### config.mk
export PLATFORM = asap7
export DESIGN_NAME = sr_cmd_sequencer_flat
export DESIGN_NICKNAME = d
export VERILOG_FILES = /design/src/rtl/sr_cmd_sequencer_if.sv /design/src/rtl/sr_cmd_sequencer.sv /design/src/flat_wrapper.sv
export SDC_FILE = /design/constraint.sdc
export NUM_CORES = 1
export LEC_CHECK = 0
export BUFFER_PORTS_ARGS = -buffer_cell BUFx4_ASAP7_75t_R
export CAP_MARGIN = 15
export CORE_UTILIZATION = 60
export CORNER = WC
export DETAILED_ROUTE_END_ITERATION = 8
export GPL_ROUTABILITY_DRIVEN = 0
export GPL_TIMING_DRIVEN = 0
export PLACE_DENSITY = 0.87
export SETUP_SLACK_MARGIN = 15.0
export SKIP_CTS_REPAIR_TIMING = 1
export SYNTH_ARGS = -nofsm -noshare
export SYNTH_HDL_FRONTEND = slang
export SYNTH_SLANG_ARGS = --single-unit
### constraint.sdc
# times in ps, capacitances in fF
create_clock -name clk -period 600 [get_ports clk]
set_input_delay 30 -clock clk [delete_from_list [all_inputs] [get_ports clk]]
set_output_delay 30 -clock clk [all_outputs]
set_load 2 [all_outputs]
### src/rtl/sr_cmd_sequencer_if.sv
// Command and response handshake bundle between the command decoder (master)
// and the shift-register command sequencer (slave).
interface sr_cmd_sequencer_if #(
    parameter int WIDTH = 8,
    parameter int CNT_W = 4
) ();
    logic             cmd_valid;
    logic             cmd_ready;
    logic [1:0]       cmd_op;
    logic [WIDTH-1:0] cmd_data;
    logic [CNT_W-1:0] cmd_count;
    logic             rsp_valid;
    logic             rsp_ready;
    logic [WIDTH-1:0] rsp_data;

    modport master (
        output cmd_valid, cmd_op, cmd_data, cmd_count, rsp_ready,
        input  cmd_ready, rsp_valid, rsp_data
    );

    modport slave (
        input  cmd_valid, cmd_op, cmd_data, cmd_count, rsp_ready,
        output cmd_ready, rsp_valid, rsp_data
    );
endinterface

### src/rtl/sr_cmd_sequencer.sv
// Sequences serial-load / rotate / read commands onto a shared shift register
// and returns its parallel contents on a valid/ready response channel.
//
// state     | meaning
// S_IDLE    | ready for a command
// S_LOAD    | sr_load high, one cmd_data bit per cycle, MSB first
// S_ROT     | sr_shift high for cmd_count cycles, sr_dir held
// S_CAPTURE | controls idle for one cycle, then sample sr_data_out
// S_RESP    | response held until rsp_ready
module sr_cmd_sequencer #(
    parameter int WIDTH = 8,
    parameter int CNT_W = 4
) (
    input  logic                 clk,
    input  logic                 rst_n,
    input  logic                 flush,
    sr_cmd_sequencer_if.slave    bus,
    output logic                 sr_load,
    output logic                 sr_shift,
    output logic                 sr_dir,
    output logic                 sr_data_in,
    input  logic [WIDTH-1:0]     sr_data_out,
    output logic                 busy
);
    localparam int CW = (CNT_W > $clog2(WIDTH) + 1) ? CNT_W : $clog2(WIDTH) + 1;

    localparam logic [1:0] OP_READ = 2'b00;
    localparam logic [1:0] OP_LOAD = 2'b01;

    typedef enum logic [2:0] {
        S_IDLE,
        S_LOAD,
        S_ROT,
        S_CAPTURE,
        S_RESP
    } state_t;

    state_t           state_q, state_d;
    logic [CW-1:0]    cnt_q, cnt_d;
    logic [WIDTH-1:0] shreg_q, shreg_d;
    logic             sr_load_q, sr_load_d;
    logic             sr_shift_q, sr_shift_d;
    logic             sr_dir_q, sr_dir_d;
    logic             sr_data_in_q, sr_data_in_d;
    logic             rsp_valid_q, rsp_valid_d;
    logic [WIDTH-1:0] rsp_data_q, rsp_data_d;
    logic             cmd_ready_q, cmd_ready_d;
    logic             busy_q, busy_d;

    always_comb begin
        state_d      = state_q;
        cnt_d        = cnt_q;
        shreg_d      = shreg_q;
        sr_load_d    = sr_load_q;
        sr_shift_d   = sr_shift_q;
        sr_dir_d     = sr_dir_q;
        sr_data_in_d = sr_data_in_q;
        rsp_valid_d  = rsp_valid_q;
        rsp_data_d   = rsp_data_q;
        cmd_ready_d  = cmd_ready_q;
        busy_d       = busy_q;

        if (flush) begin
            // abort leaves the shift register partially updated on purpose
            state_d      = S_IDLE;
            sr_load_d    = 1'b0;
            sr_shift_d   = 1'b0;
            sr_dir_d     = 1'b0;
            sr_data_in_d = 1'b0;
            rsp_valid_d  = 1'b0;
            cmd_ready_d  = 1'b1;
            busy_d       = 1'b0;
        end else begin
            case (state_q)
                S_IDLE: begin
                    if (bus.cmd_valid && cmd_ready_q) begin
                        cmd_ready_d = 1'b0;
                        busy_d      = 1'b1;
                        if (bus.cmd_op == OP_READ) begin
                            state_d = S_CAPTURE;
                        end else if (bus.cmd_op == OP_LOAD) begin
                            state_d      = S_LOAD;
                            sr_load_d    = 1'b1;
                            sr_data_in_d = bus.cmd_data[WIDTH-1];
                            shreg_d      = {bus.cmd_data[WIDTH-2:0], 1'b0};
                            cnt_d        = CW'(WIDTH - 1);
                        end else if (bus.cmd_count == '0) begin
                            state_d = S_CAPTURE;
                        end else begin
                            state_d    = S_ROT;
                            sr_shift_d = 1'b1;
                            sr_dir_d   = bus.cmd_op[0];
                            cnt_d      = CW'(bus.cmd_count) - CW'(1);
                        end
                    end
                end
                S_LOAD: begin
                    if (cnt_q == '0) begin
                        state_d      = S_CAPTURE;
                        sr_load_d    = 1'b0;
                        sr_data_in_d = 1'b0;
                    end else begin
                        sr_data_in_d = shreg_q[WIDTH-1];
                        shreg_d      = {shreg_q[WIDTH-2:0], 1'b0};
                        cnt_d        = cnt_q - CW'(1);
                    end
                end
                S_ROT: begin
                    if (cnt_q == '0) begin
                        state_d    = S_CAPTURE;
                        sr_shift_d = 1'b0;
                        sr_dir_d   = 1'b0;
                    end else begin
                        cnt_d = cnt_q - CW'(1);
                    end
                end
                S_CAPTURE: begin
                    rsp_data_d  = sr_data_out;
                    rsp_valid_d = 1'b1;
                    state_d     = S_RESP;
                end
                S_RESP: begin
                    if (bus.rsp_ready) begin
                        rsp_valid_d = 1'b0;
                        state_d     = S_IDLE;
                        cmd_ready_d = 1'b1;
                        busy_d      = 1'b0;
                    end
                end
                default: begin
                    state_d      = S_IDLE;
                    sr_load_d    = 1'b0;
                    sr_shift_d   = 1'b0;
                    sr_dir_d     = 1'b0;
                    sr_data_in_d = 1'b0;
                    rsp_valid_d  = 1'b0;
                    cmd_ready_d  = 1'b1;
                    busy_d       = 1'b0;
                end
            endcase
        end
    end

    always_ff @(posedge clk or negedge rst_n) begin
        if (!rst_n) begin
            state_q      <= S_IDLE;
            cnt_q        <= '0;
            shreg_q      <= '0;
            sr_load_q    <= 1'b0;
            sr_shift_q   <= 1'b0;
            sr_dir_q     <= 1'b0;
            sr_data_in_q <= 1'b0;
            rsp_valid_q  <= 1'b0;
            rsp_data_q   <= '0;
            cmd_ready_q  <= 1'b1;
            busy_q       <= 1'b0;
        end else begin
            state_q      <= state_d;
            cnt_q        <= cnt_d;
            shreg_q      <= shreg_d;
            sr_load_q    <= sr_load_d;
            sr_shift_q   <= sr_shift_d;
            sr_dir_q     <= sr_dir_d;
            sr_data_in_q <= sr_data_in_d;
            rsp_valid_q  <= rsp_valid_d;
            rsp_data_q   <= rsp_data_d;
            cmd_ready_q  <= cmd_ready_d;
            busy_q       <= busy_d;
        end
    end

    assign sr_load       = sr_load_q;
    assign sr_shift      = sr_shift_q;
    assign sr_dir        = sr_dir_q;
    assign sr_data_in    = sr_data_in_q;
    assign busy          = busy_q;
    assign bus.cmd_ready = cmd_ready_q;
    assign bus.rsp_valid = rsp_valid_q;
    assign bus.rsp_data  = rsp_data_q;
endmodule

### src/flat_wrapper.sv
// flat-port wrapper written by rule: the top's interface ports become plain ports
module sr_cmd_sequencer_flat 
#(
    parameter int WIDTH = 8,
    parameter int CNT_W = 4
)
  (clk, rst_n, flush, sr_load, sr_shift, sr_dir, sr_data_in, sr_data_out, busy, bus_cmd_valid, bus_cmd_op, bus_cmd_data, bus_cmd_count, bus_rsp_ready, bus_cmd_ready, bus_rsp_valid, bus_rsp_data);
  sr_cmd_sequencer_if #(.WIDTH(WIDTH), .CNT_W(CNT_W)) bus_i ();
  input  logic clk;
  input  logic rst_n;
  input  logic flush;
  output logic sr_load;
  output logic sr_shift;
  output logic sr_dir;
  output logic sr_data_in;
  input  logic [WIDTH-1:0] sr_data_out;
  output logic busy;
  input wire logic [$bits(bus_i.cmd_valid)-1:0] bus_cmd_valid;
  input wire logic [$bits(bus_i.cmd_op)-1:0] bus_cmd_op;
  input wire logic [$bits(bus_i.cmd_data)-1:0] bus_cmd_data;
  input wire logic [$bits(bus_i.cmd_count)-1:0] bus_cmd_count;
  input wire logic [$bits(bus_i.rsp_ready)-1:0] bus_rsp_ready;
  output wire logic [$bits(bus_i.cmd_ready)-1:0] bus_cmd_ready;
  output wire logic [$bits(bus_i.rsp_valid)-1:0] bus_rsp_valid;
  output wire logic [$bits(bus_i.rsp_data)-1:0] bus_rsp_data;
  assign bus_i.cmd_valid = bus_cmd_valid;
  assign bus_i.cmd_op = bus_cmd_op;
  assign bus_i.cmd_data = bus_cmd_data;
  assign bus_i.cmd_count = bus_cmd_count;
  assign bus_i.rsp_ready = bus_rsp_ready;
  assign bus_cmd_ready = bus_i.cmd_ready;
  assign bus_rsp_valid = bus_i.rsp_valid;
  assign bus_rsp_data = bus_i.rsp_data;
  sr_cmd_sequencer #(.WIDTH(WIDTH), .CNT_W(CNT_W)) u_core (.clk(clk), .rst_n(rst_n), .flush(flush), .bus(bus_i), .sr_load(sr_load), .sr_shift(sr_shift), .sr_dir(sr_dir), .sr_data_in(sr_data_in), .sr_data_out(sr_data_out), .busy(busy));
endmodule
==> out/metrics.cfg, run 1 <==
[route]
wire_per_inst_um = 1.50
vias_per_cell = 6.13
dr.pass1.iters = 2
antenna_left = 0
drc_errors = 0
vias = 2046
drtIter0Drc = 25
finalWirelength_um = 501

[sta]
skew_ps = 6.60
rsz0062_at_grt = no
worst_pin_slew_ps = 195
fmax_mhz = 2200
fin_ws_ps = 145
period_minus_slack_ps = 455
finalMaxSlewViolations = 0
finalSetupViolCount = 0
hold_viol = 0
slew_headroom = 0.392
fin_tns_setup_ps = 0
post-route-period-util = 0.758
fin_hold_ws_ps = 10.1

[final_layout]
fin_util = 0.827
drive_gt1_frac = 0.378
mostFrequentLayoutCell = BUFx4
finalNetCount = 312
mostFrequentLayoutCells = BUFx4, DFFASRHQNx1, TIEHIx1
n_antenna_cell = 0
area_growth_syn_to_layout_pct = 32.5

[clocking]
clk_pin_slew_worst_paths_ps = 43
clock_latency_ps = 74
cts_tree = done
clock_sinks = 29
htreeDepth = 2
cts_buffers = 5
cts-root-buf = BUFx2
clk_path_buf_depth = 2

[floorplan]
die_w_um = 8.66
die_area_um2 = 75.0
num_rows = 24
io_pins = 42
die_h_um = 8.66
start_util = 0.624
core-area_um2 = 42.7

[critical_path]
start_kind = flop
path_cells = AND4x2, BUFx6f, AND3x1, OR5x1, BUFx6f, BUFx12f, NAND2x1, OA21x2
crit_start = u_core.cnt_q[0]$_DFFE_PN0P_
rrSetupSlack_ps = 145
crit_required_ps = 646
critPathArrivalTime_ps = 500
cp_slowest_stage_delay_ps = 130
rr_startpoint = u_core.cnt_q[0]$_DFFE_PN0P_
crit_type = flop to flop
critPathMostFrequentCell = BUFx6f
critPathBufInv = 3
cp.depth = 8
reg2reg_depth = 8
cp_top_family = simple AND/OR/NAND/NOR gates
cp_max_fo = 10
crit_slowest_cell = DFFASRHQNx1
end_kind = flop

[yosys]
netlist_instances = 195
synth_flop_cell = DFFASRHQNx1
synth_cell_types = 33
synth.top_cells.by_area = DFFASRHQNx1, AO21x1, NOR2x1
syn_area_um2 = 26.6
ys_seq_elements = 29
async_flop_share = 1.00
synth_top_area_share = 0.413
ys_warn_count = 1
avgSynthCellArea_um2 = 0.137
synth_seq_area_share = 0.413
synth_top_area_cell = DFFASRHQNx1

[global_routing]
grt_overflow = 0
grt_use_total = 0.0845
grt_max_degree = 30
grt_pass1_wl_um = 817
grt_pass1_vias = 1886

[min_path]
hold_class = primary input to flop
whs_path_depth = 4
hp-start = flush

[power_and_ir_drop]
ir_drop_v = 0.00200
power_uw = 293
leakagePower_uw = 0.363
powerDensity_nw_per_um2 = 8300

[run]
cap_violations = 0

[placement]
port_buffers = 40
place_hpwl_um = 369
pre_cts_slack_ps = 155

[run_status]
status = completed

==> synth_stat cells, types with 2 or more instances <==
cell / n
XOR2x2: 2
XNOR2x2: 2
DFFASRHQNx1: 29
BUFx2: 4
OR4x1: 2
AO22x1: 3
NOR2x1: 19
AO21x1: 20
OA21x2: 11
AO32x1: 2
OA211x2: 4
BUFx3: 5
NOR3x1: 2
AND3x1: 5
AND2x2: 4
AND5x1: 3
OR2x2: 5
OR3x1: 5
OR5x1: 2
BUFx6f: 3
INVx1: 26
OAI21x1: 6
NAND2x1: 13
AOI21x1: 9
==> layer usage <==
metal | wire length, µm | global-route usage | vias up
M3 | 249 | 0.167 | 133
M2 | 182 | 0.182 | 1075
M7 | 0 | 0 | -
M1 | - | - | 811
M5 | 23 | 0.0331 | 0
M4 | 47 | 0.0310 | 27
M6 | 0 | 0 | 0
==> power breakdown <==
group	internal [µW]	switching [µW]
sequential	73.6	17.5
combinational	89.5	77.9
clock	18.8	15.2
total	182	111
==> sequential cells by signal (all words and copies together) (netlist names) <==
name / count
u_core.bus.rsp_data: 8
u_core.shreg_q: 7
u_core.cnt_q: 4
u_core.state_q: 3
u_core.bus.cmd_ready: 1
u_core.bus.rsp_valid: 1
u_core.busy: 1
u_core.sr_data_in: 1
u_core.sr_dir: 1
u_core.sr_load: 1
u_core.sr_shift: 1
==> area by class of cell <==
type | count | area, µm²
flip-flops and latches | 29 | 11.0
fillers | 218 | 7.41
repair buffers | 55 | 5.18
clock buffers | 8 | 0.846
inverters | 26 | 1.14
plain buffers | 13 | 1.43
multi-input cells | 126 | 13.0
well taps | 48 | 1.40
tie cells | 29 | 1.27
==> logic make-up after synthesis <==
family,share of synthesized area
AOI/OAI and AO/OA,0.248
xor gates and xnor gates,0.0241
buffers and inverters,0.0963
DFF,0.413
other,0.00164
and+or+nand+nor,0.217
==> tightest hold or removal path, stage by stage <==
cell     delay [ps]
BUFx2            21
BUFx6f           25
OR4x1            25
OAI21x1          11
==> per-stage QoR <==
step                instance area [µm²]  cells
floorplan                          27.9    223
global placement                   33.3    311
detailed placement                 33.3    311
CTS                                34.2    319
global route                       35.3    334
finish                             35.3    334
==> worst paths after layout <==
| check | to |
|---|---|
| min reg2reg | u_core.busy$_DFFE_PN0P_ |
| min in group asynchronous | u_core.state_q[0]$_DFFE_PN0P_ |
| max reg2reg | u_core.shreg_q[5]$_DFFE_PN0P_ |
| max | u_core.shreg_q[5]$_DFFE_PN0P_ |
| min | u_core.sr_shift$_DFFE_PN0P_ |
| max in group asynchronous | u_core.bus.cmd_ready$_DFFE_PN1P_ |
No activity file was read; power rests on OpenSTA's default activity.
==> run 2: changes to the inputs <==
--- a/config.mk
+++ b/config.mk
@@ -7,12 +7,12 @@
 export LEC_CHECK = 0
 export BUFFER_PORTS_ARGS = -buffer_cell BUFx4_ASAP7_75t_R
 export CAP_MARGIN = 15
-export CORE_UTILIZATION = 60
+export CORE_UTILIZATION = 56
 export CORNER = WC
 export DETAILED_ROUTE_END_ITERATION = 8
 export GPL_ROUTABILITY_DRIVEN = 0
 export GPL_TIMING_DRIVEN = 0
-export PLACE_DENSITY = 0.87
+export PLACE_DENSITY = 0.82
 export SETUP_SLACK_MARGIN = 15.0
 export SKIP_CTS_REPAIR_TIMING = 1
 export SYNTH_ARGS = -nofsm -noshare
==> constraint.sdc (replaced) <==
# times in ps, capacitances in fF
create_clock -name clk -period 430 [get_ports clk]
set_input_delay 21.5 -clock clk [delete_from_list [all_inputs] [get_ports clk]]
set_output_delay 21.5 -clock clk [all_outputs]
set_load 2 [all_outputs]
==> run 2 against run 1 <==
  * Register-to-register slack got worse by 130 ps
  * Highest routed layer unchanged
  * Flip-flop and latch count unchanged
  * Utilization decreased by 0.57 points
  * Clock power increased by 9.1%
  * Total power increased by 50%
  * Largest cell class unchanged
  * Final area increased by 7.7%
  * Fmax increased by 9.2%
  * Routed wire length increased by 8.8%
  * Sequential power increased by 39%
  * Critical path type unchanged
==> out/metrics.cfg, run 2 (synthesis results as in run 1) <==
[floorplan]
die_w_um = 8.90
start_util = 0.575
io_pins = 42
core-area_um2 = 46.3
num_rows = 25
die_area_um2 = 79.1
die_h_um = 8.90

[final_layout]
area_growth_syn_to_layout_pct = 42.6
n_antenna_cell = 0
drive_gt1_frac = 0.455
instances_no_fill = 360
largest_reg_flops = 8
mostFrequentLayoutCells = BUFx2, BUFx4, DFFASRHQNx1, TIEHIx1, INVx1
finalNetCount = 337

[critical_path]
crit_required_ps = 477
end_kind = flop
cp_max_fo = 5
critPathArrivalTime_ps = 463
crit_type = flop to flop
start_kind = flop

[clocking]
clk_path_buf_depth = 2
clock_latency_ps = 73
htreeDepth = 2
cts-root-buf = BUFx2
clk_pin_slew_worst_paths_ps = 42
cts_buffers = 5
clock_sinks = 29
cts_tree = done

[power_and_ir_drop]
ir_drop_v = 0.00332
powerDensity_nw_per_um2 = 11600
pwr-share-clk = 0.085
p_sw_uw = 166
combPwrFrac = 0.626
leakagePower_uw = 0.412
power_switching_share = 0.379
pwr-share-seq = 0.290
p_int_uw = 272

[route]
drtIter0Drc = 40
drc_errors = 0
wire_per_inst_um = 1.51
dr.pass1.iters = 3
vias_per_cell = 6.07
antenna_left = 0
vias = 2185
finalWirelength_um = 545

[sta]
slew_headroom = 0.403
period_minus_slack_ps = 416
worst_pin_slew_ps = 191
fmax_mhz = 2400
fin_tns_setup_ps = 0
post-route-period-util = 0.968
hold_viol = 0
skew_ps = 7.17
finalMaxSlewViolations = 0
finalSetupViolCount = 0
rsz0062_at_grt = yes

[global_routing]
grt_pass1_vias = 1871
grt_pass1_wl_um = 800
grt_use_total = 0.0795
grt_overflow = 0
grt_max_degree = 30

[min_path]
hold_class = primary input to flop

[placement]
place_hpwl_um = 369
port_buffers = 40
place_inst = 313

[run_status]
status = completed

[run]
cap_violations = 0

==> run 2: cell types whose count changed in the layout (fill, tap and decap cells not counted), sizes merged <==
| cell | change |
|---|---|
| BUF | +24 |
==> run 2: metrics by stage <==
step	instance area, µm²	hold WS (ps)	setup WS (ps)	total power (µW)	utilization
after detailed placement	33.5	40.1	-10.4	361	0.724
final	38.0	2.03	13.7	439	0.821
after floorplan	28.0	-21.3	10.6	313	-
after CTS	34.1	-46.4	-15.6	398	0.737
after global placement	33.5	40.3	-6.28	359	0.724
after global routing	38.0	0.725	5.25	454	0.821
==> run 2: worst max-delay path, stage by stage (launching register included) <==
cell and delay, ps:
DFFASRHQNx1 110, AND4x2 44, BUFx6f 26, AND3x1 22
OR5x1 75, BUFx6f 37, BUFx12f 29, NAND2x2 13
OA21x2 35
==> run 2: metal layers <==
layer / wire length, µm / vias to the layer above / track usage
M4: 59 / 25 / 0.0338
M1: - / 860 / -
M5: 25 / 0 / 0.0293
M6: 0 / 0 / 0
M7: 0 / - / 0
M2: 181 / 1160 / 0.167
M3: 279 / 140 / 0.159
==> run 2: power groups by stage <==
stage / Sequential, µW / Combinational [µW] / Clock, µW
after global placement: 129 / 229 / 0
after floorplan: 127 / 186 / 0
after global routing: 129 / 286 / 39.6
after CTS: 128 / 232 / 37.5
after detailed placement: 130 / 231 / 0
final: 127 / 275 / 37.1
==> run 2: cell type report <==
| cell class | count | area, µm² |
|---|---|---|
| inverters | 26 | 1.14 |
| tie cells | 29 | 1.27 |
| well taps | 50 | 1.46 |
| clock buffers | 7 | 0.612 |
| repair buffers | 81 | 7.44 |
| flip-flops and latches | 29 | 11.0 |
| multi-input cells | 126 | 13.6 |
| fillers | 205 | 8.30 |
| plain buffers | 12 | 1.49 |
==> run 2: final timing paths <==
kind	start	end	slack, ps	cells past startpoint
min reg2reg	u_core.busy$_DFFE_PN0P_	u_core.busy$_DFFE_PN0P_	83	1
min	flush	u_core.sr_shift$_DFFE_PN0P_	2	4
max in group asynchronous	rst_n	u_core.bus.rsp_data[1]$_DFFE_PN0P_	301	5
max	u_core.cnt_q[0]$_DFFE_PN0P_	u_core.shreg_q[6]$_DFFE_PN0P_	14	8
min in group asynchronous	rst_n	u_core.bus.cmd_ready$_DFFE_PN1P_	23	5
max reg2reg	u_core.cnt_q[0]$_DFFE_PN0P_	u_core.shreg_q[6]$_DFFE_PN0P_	14	8
==> run 3: changes to the inputs <==
--- a/config.mk
+++ b/config.mk
@@ -7,12 +7,13 @@
 export LEC_CHECK = 0
 export BUFFER_PORTS_ARGS = -buffer_cell BUFx4_ASAP7_75t_R
 export CAP_MARGIN = 15
-export CORE_UTILIZATION = 56
+export CORE_UTILIZATION = 57
 export CORNER = WC
+export CTS_BUF_LIST = BUFx4_ASAP7_75t_R BUFx8_ASAP7_75t_R
 export DETAILED_ROUTE_END_ITERATION = 8
 export GPL_ROUTABILITY_DRIVEN = 0
-export GPL_TIMING_DRIVEN = 0
-export PLACE_DENSITY = 0.82
+export HOLD_SLACK_MARGIN = 5.0
+export PLACE_DENSITY = 0.83
 export SETUP_SLACK_MARGIN = 15.0
 export SKIP_CTS_REPAIR_TIMING = 1
 export SYNTH_ARGS = -nofsm -noshare
==> run 3 against run 2 <==
  * First-iteration DRC count rose by 10%
  * Register-to-register slack improved by 12 ps
  * Combinational power fell by 12%
  * Sequential share of layout area rose by 1.9 points
  * Global-route usage rose by 0.18 points
  * Critical path depth fell by 2
  * Total power fell by 5.0%
  * Clock power rose by 35%
  * Flip-flop and latch count did not move
  * Critical path type unchanged
  * Highest routed layer unchanged
==> out/metrics.cfg, run 3 (synthesis results as in run 1) <==
[placement]
port_buffers = 41
place_hpwl_um = 380
dpl_cell_area_um2 = 33.4

[final_layout]
mostFrequentLayoutCells = BUFx4, BUFx2, DFFASRHQNx1, TIEHIx1, INVx1
largest_reg_flops = 8
drive_gt1_frac = 0.397
n_antenna_cell = 0
design_area_um2 = 35.7
num-fill-cells = 233
area_growth_syn_to_layout_pct = 33.9
finalNetCount = 318
mostFrequentLayoutCell = BUFx4

[critical_path]
crit_type = flop to flop
cp_max_fo = 5
crit_required_ps = 481
crit_slowest_cell = DFFASRHQNx1
start_kind = flop
critPathMostFrequentCell = OA211x2
rr_startpoint = u_core.state_q[0]$_DFFE_PN0P_
rrSetupSlack_ps = 25
reg2reg_depth = 6
reg2reg_to = u_core.state_q[1]$_DFFE_PN0P_
critPathArrivalTime_ps = 456
cp_slowest_stage_delay_ps = 107
path_cells = BUFx3, BUFx2, OA211x2, AO33x2, AOI21x1, OA211x2
end_kind = flop

[global_routing]
grt_max_degree = 30
grt_overflow = 0
grt_use_total = 0.0813
grt_pass1_wl_um = 807
grt_pass1_vias = 1908

[sta]
skew_ps = 4.04
post-route-period-util = 0.941
worst_pin_slew_ps = 193
hold_viol = 0
finalSetupViolCount = 0
period_minus_slack_ps = 405
fin_tns_setup_ps = 0
finalMaxSlewViolations = 0
slew_headroom = 0.397
rsz0062_at_grt = no
fmax_mhz = 2470

[floorplan]
die_w_um = 8.84
start_util = 0.580
io_pins = 42
core-area_um2 = 45.9
num_rows = 25
die_area_um2 = 78.1
die_h_um = 8.84

[route]
antenna_left = 0
dr.pass1.iters = 2
drc_errors = 0
wire_per_inst_um = 1.49
finalWirelength_um = 509
vias_per_cell = 6.16
drtIter0Drc = 44
vias = 2108

[run_status]
status = completed

[run]
cap_violations = 0

[min_path]
whs_path_depth = 3
hold_class = primary input to flop
hold_end = u_core.bus.rsp_data[1]$_DFFE_PN0P_
hp-start = sr_data_out[1]

[clocking]
cts-root-buf = BUFx4
clock_sinks = 29
clock_latency_ps = 77
htreeDepth = 2
clk_path_buf_depth = 2
clk_pin_slew_worst_paths_ps = 28
cts_tree = done
cts_buffers = 5

[power_and_ir_drop]
ir_drop_v = 0.00244
leakagePower_uw = 0.358
powerDensity_nw_per_um2 = 11700

[run 3: power by group]
group,internal (µW),switching [µW]
sequential,103,21.4
clock,29.0,20.9
combinational,129,114
total,261,156
[run 3: worst max-delay path by stage]
stage	startpoint	cells after the start	endpoint	slack [ps]
after CTS	u_core.state_q[0]$_DFFE_PN0P_	6	u_core.shreg_q[4]$_DFFE_PN0P_	13
final	u_core.state_q[0]$_DFFE_PN0P_	6	u_core.state_q[1]$_DFFE_PN0P_	25
after global placement	u_core.state_q[0]$_DFFE_PN0P_	6	u_core.shreg_q[2]$_DFFE_PN0P_	20
after detailed placement	u_core.state_q[0]$_DFFE_PN0P_	6	u_core.shreg_q[4]$_DFFE_PN0P_	17
after floorplan	u_core.cnt_q[0]$_DFFE_PN0P_	8	u_core.shreg_q[5]$_DFFE_PN0P_	11
after global routing	u_core.state_q[0]$_DFFE_PN0P_	6	u_core.state_q[1]$_DFFE_PN0P_	21
[run 3: area by class of cell]
type,instances,area (µm²),area share
clock inverter,1,0.0583,0.00164
timing repair buffer,74,6.74,0.189
sequential,29,11.0,0.308
inverter,26,1.14,0.0319
clock buffer,7,0.860,0.0241
multi-input combinational,126,13.2,0.369
tie,29,1.27,0.0356
tap,50,1.46,0.0409
[run 3: routing by layer]
layer / vias to the layer above / routed length [µm] / track usage / part of all wire
M6: 0 / 0 / 0 / 0
M4: 34 / 46 / 0.0298 / 0.090
M3: 114 / 259 / 0.164 / 0.51
M2: 1137 / 173 / 0.167 / 0.34
M7: - / 0 / 0 / 0
M5: 0 / 30 / 0.0357 / 0.059
M1: 823 / - / - / -
[run 3: through the flow]
stage                     std cells  hold WS [ps]  worst slack, ps  power (µW)  utilization
after floorplan                 223         -21.3             10.6         313            -
after global placement          316          49.2             19.8         358        0.727
after detailed placement        316          49.2             16.8         361        0.727
after CTS                       324         -40.1             13.5         411        0.747
after global routing            342          8.80             21.0         433        0.777
final                           342          11.8             25.4         417        0.777
[run 3: critical path, delay by kind of cell, from the launching register on]
family	cells	cell delay (ps)
flops	1	107
buf+inv	2	79
compound gates	4	192
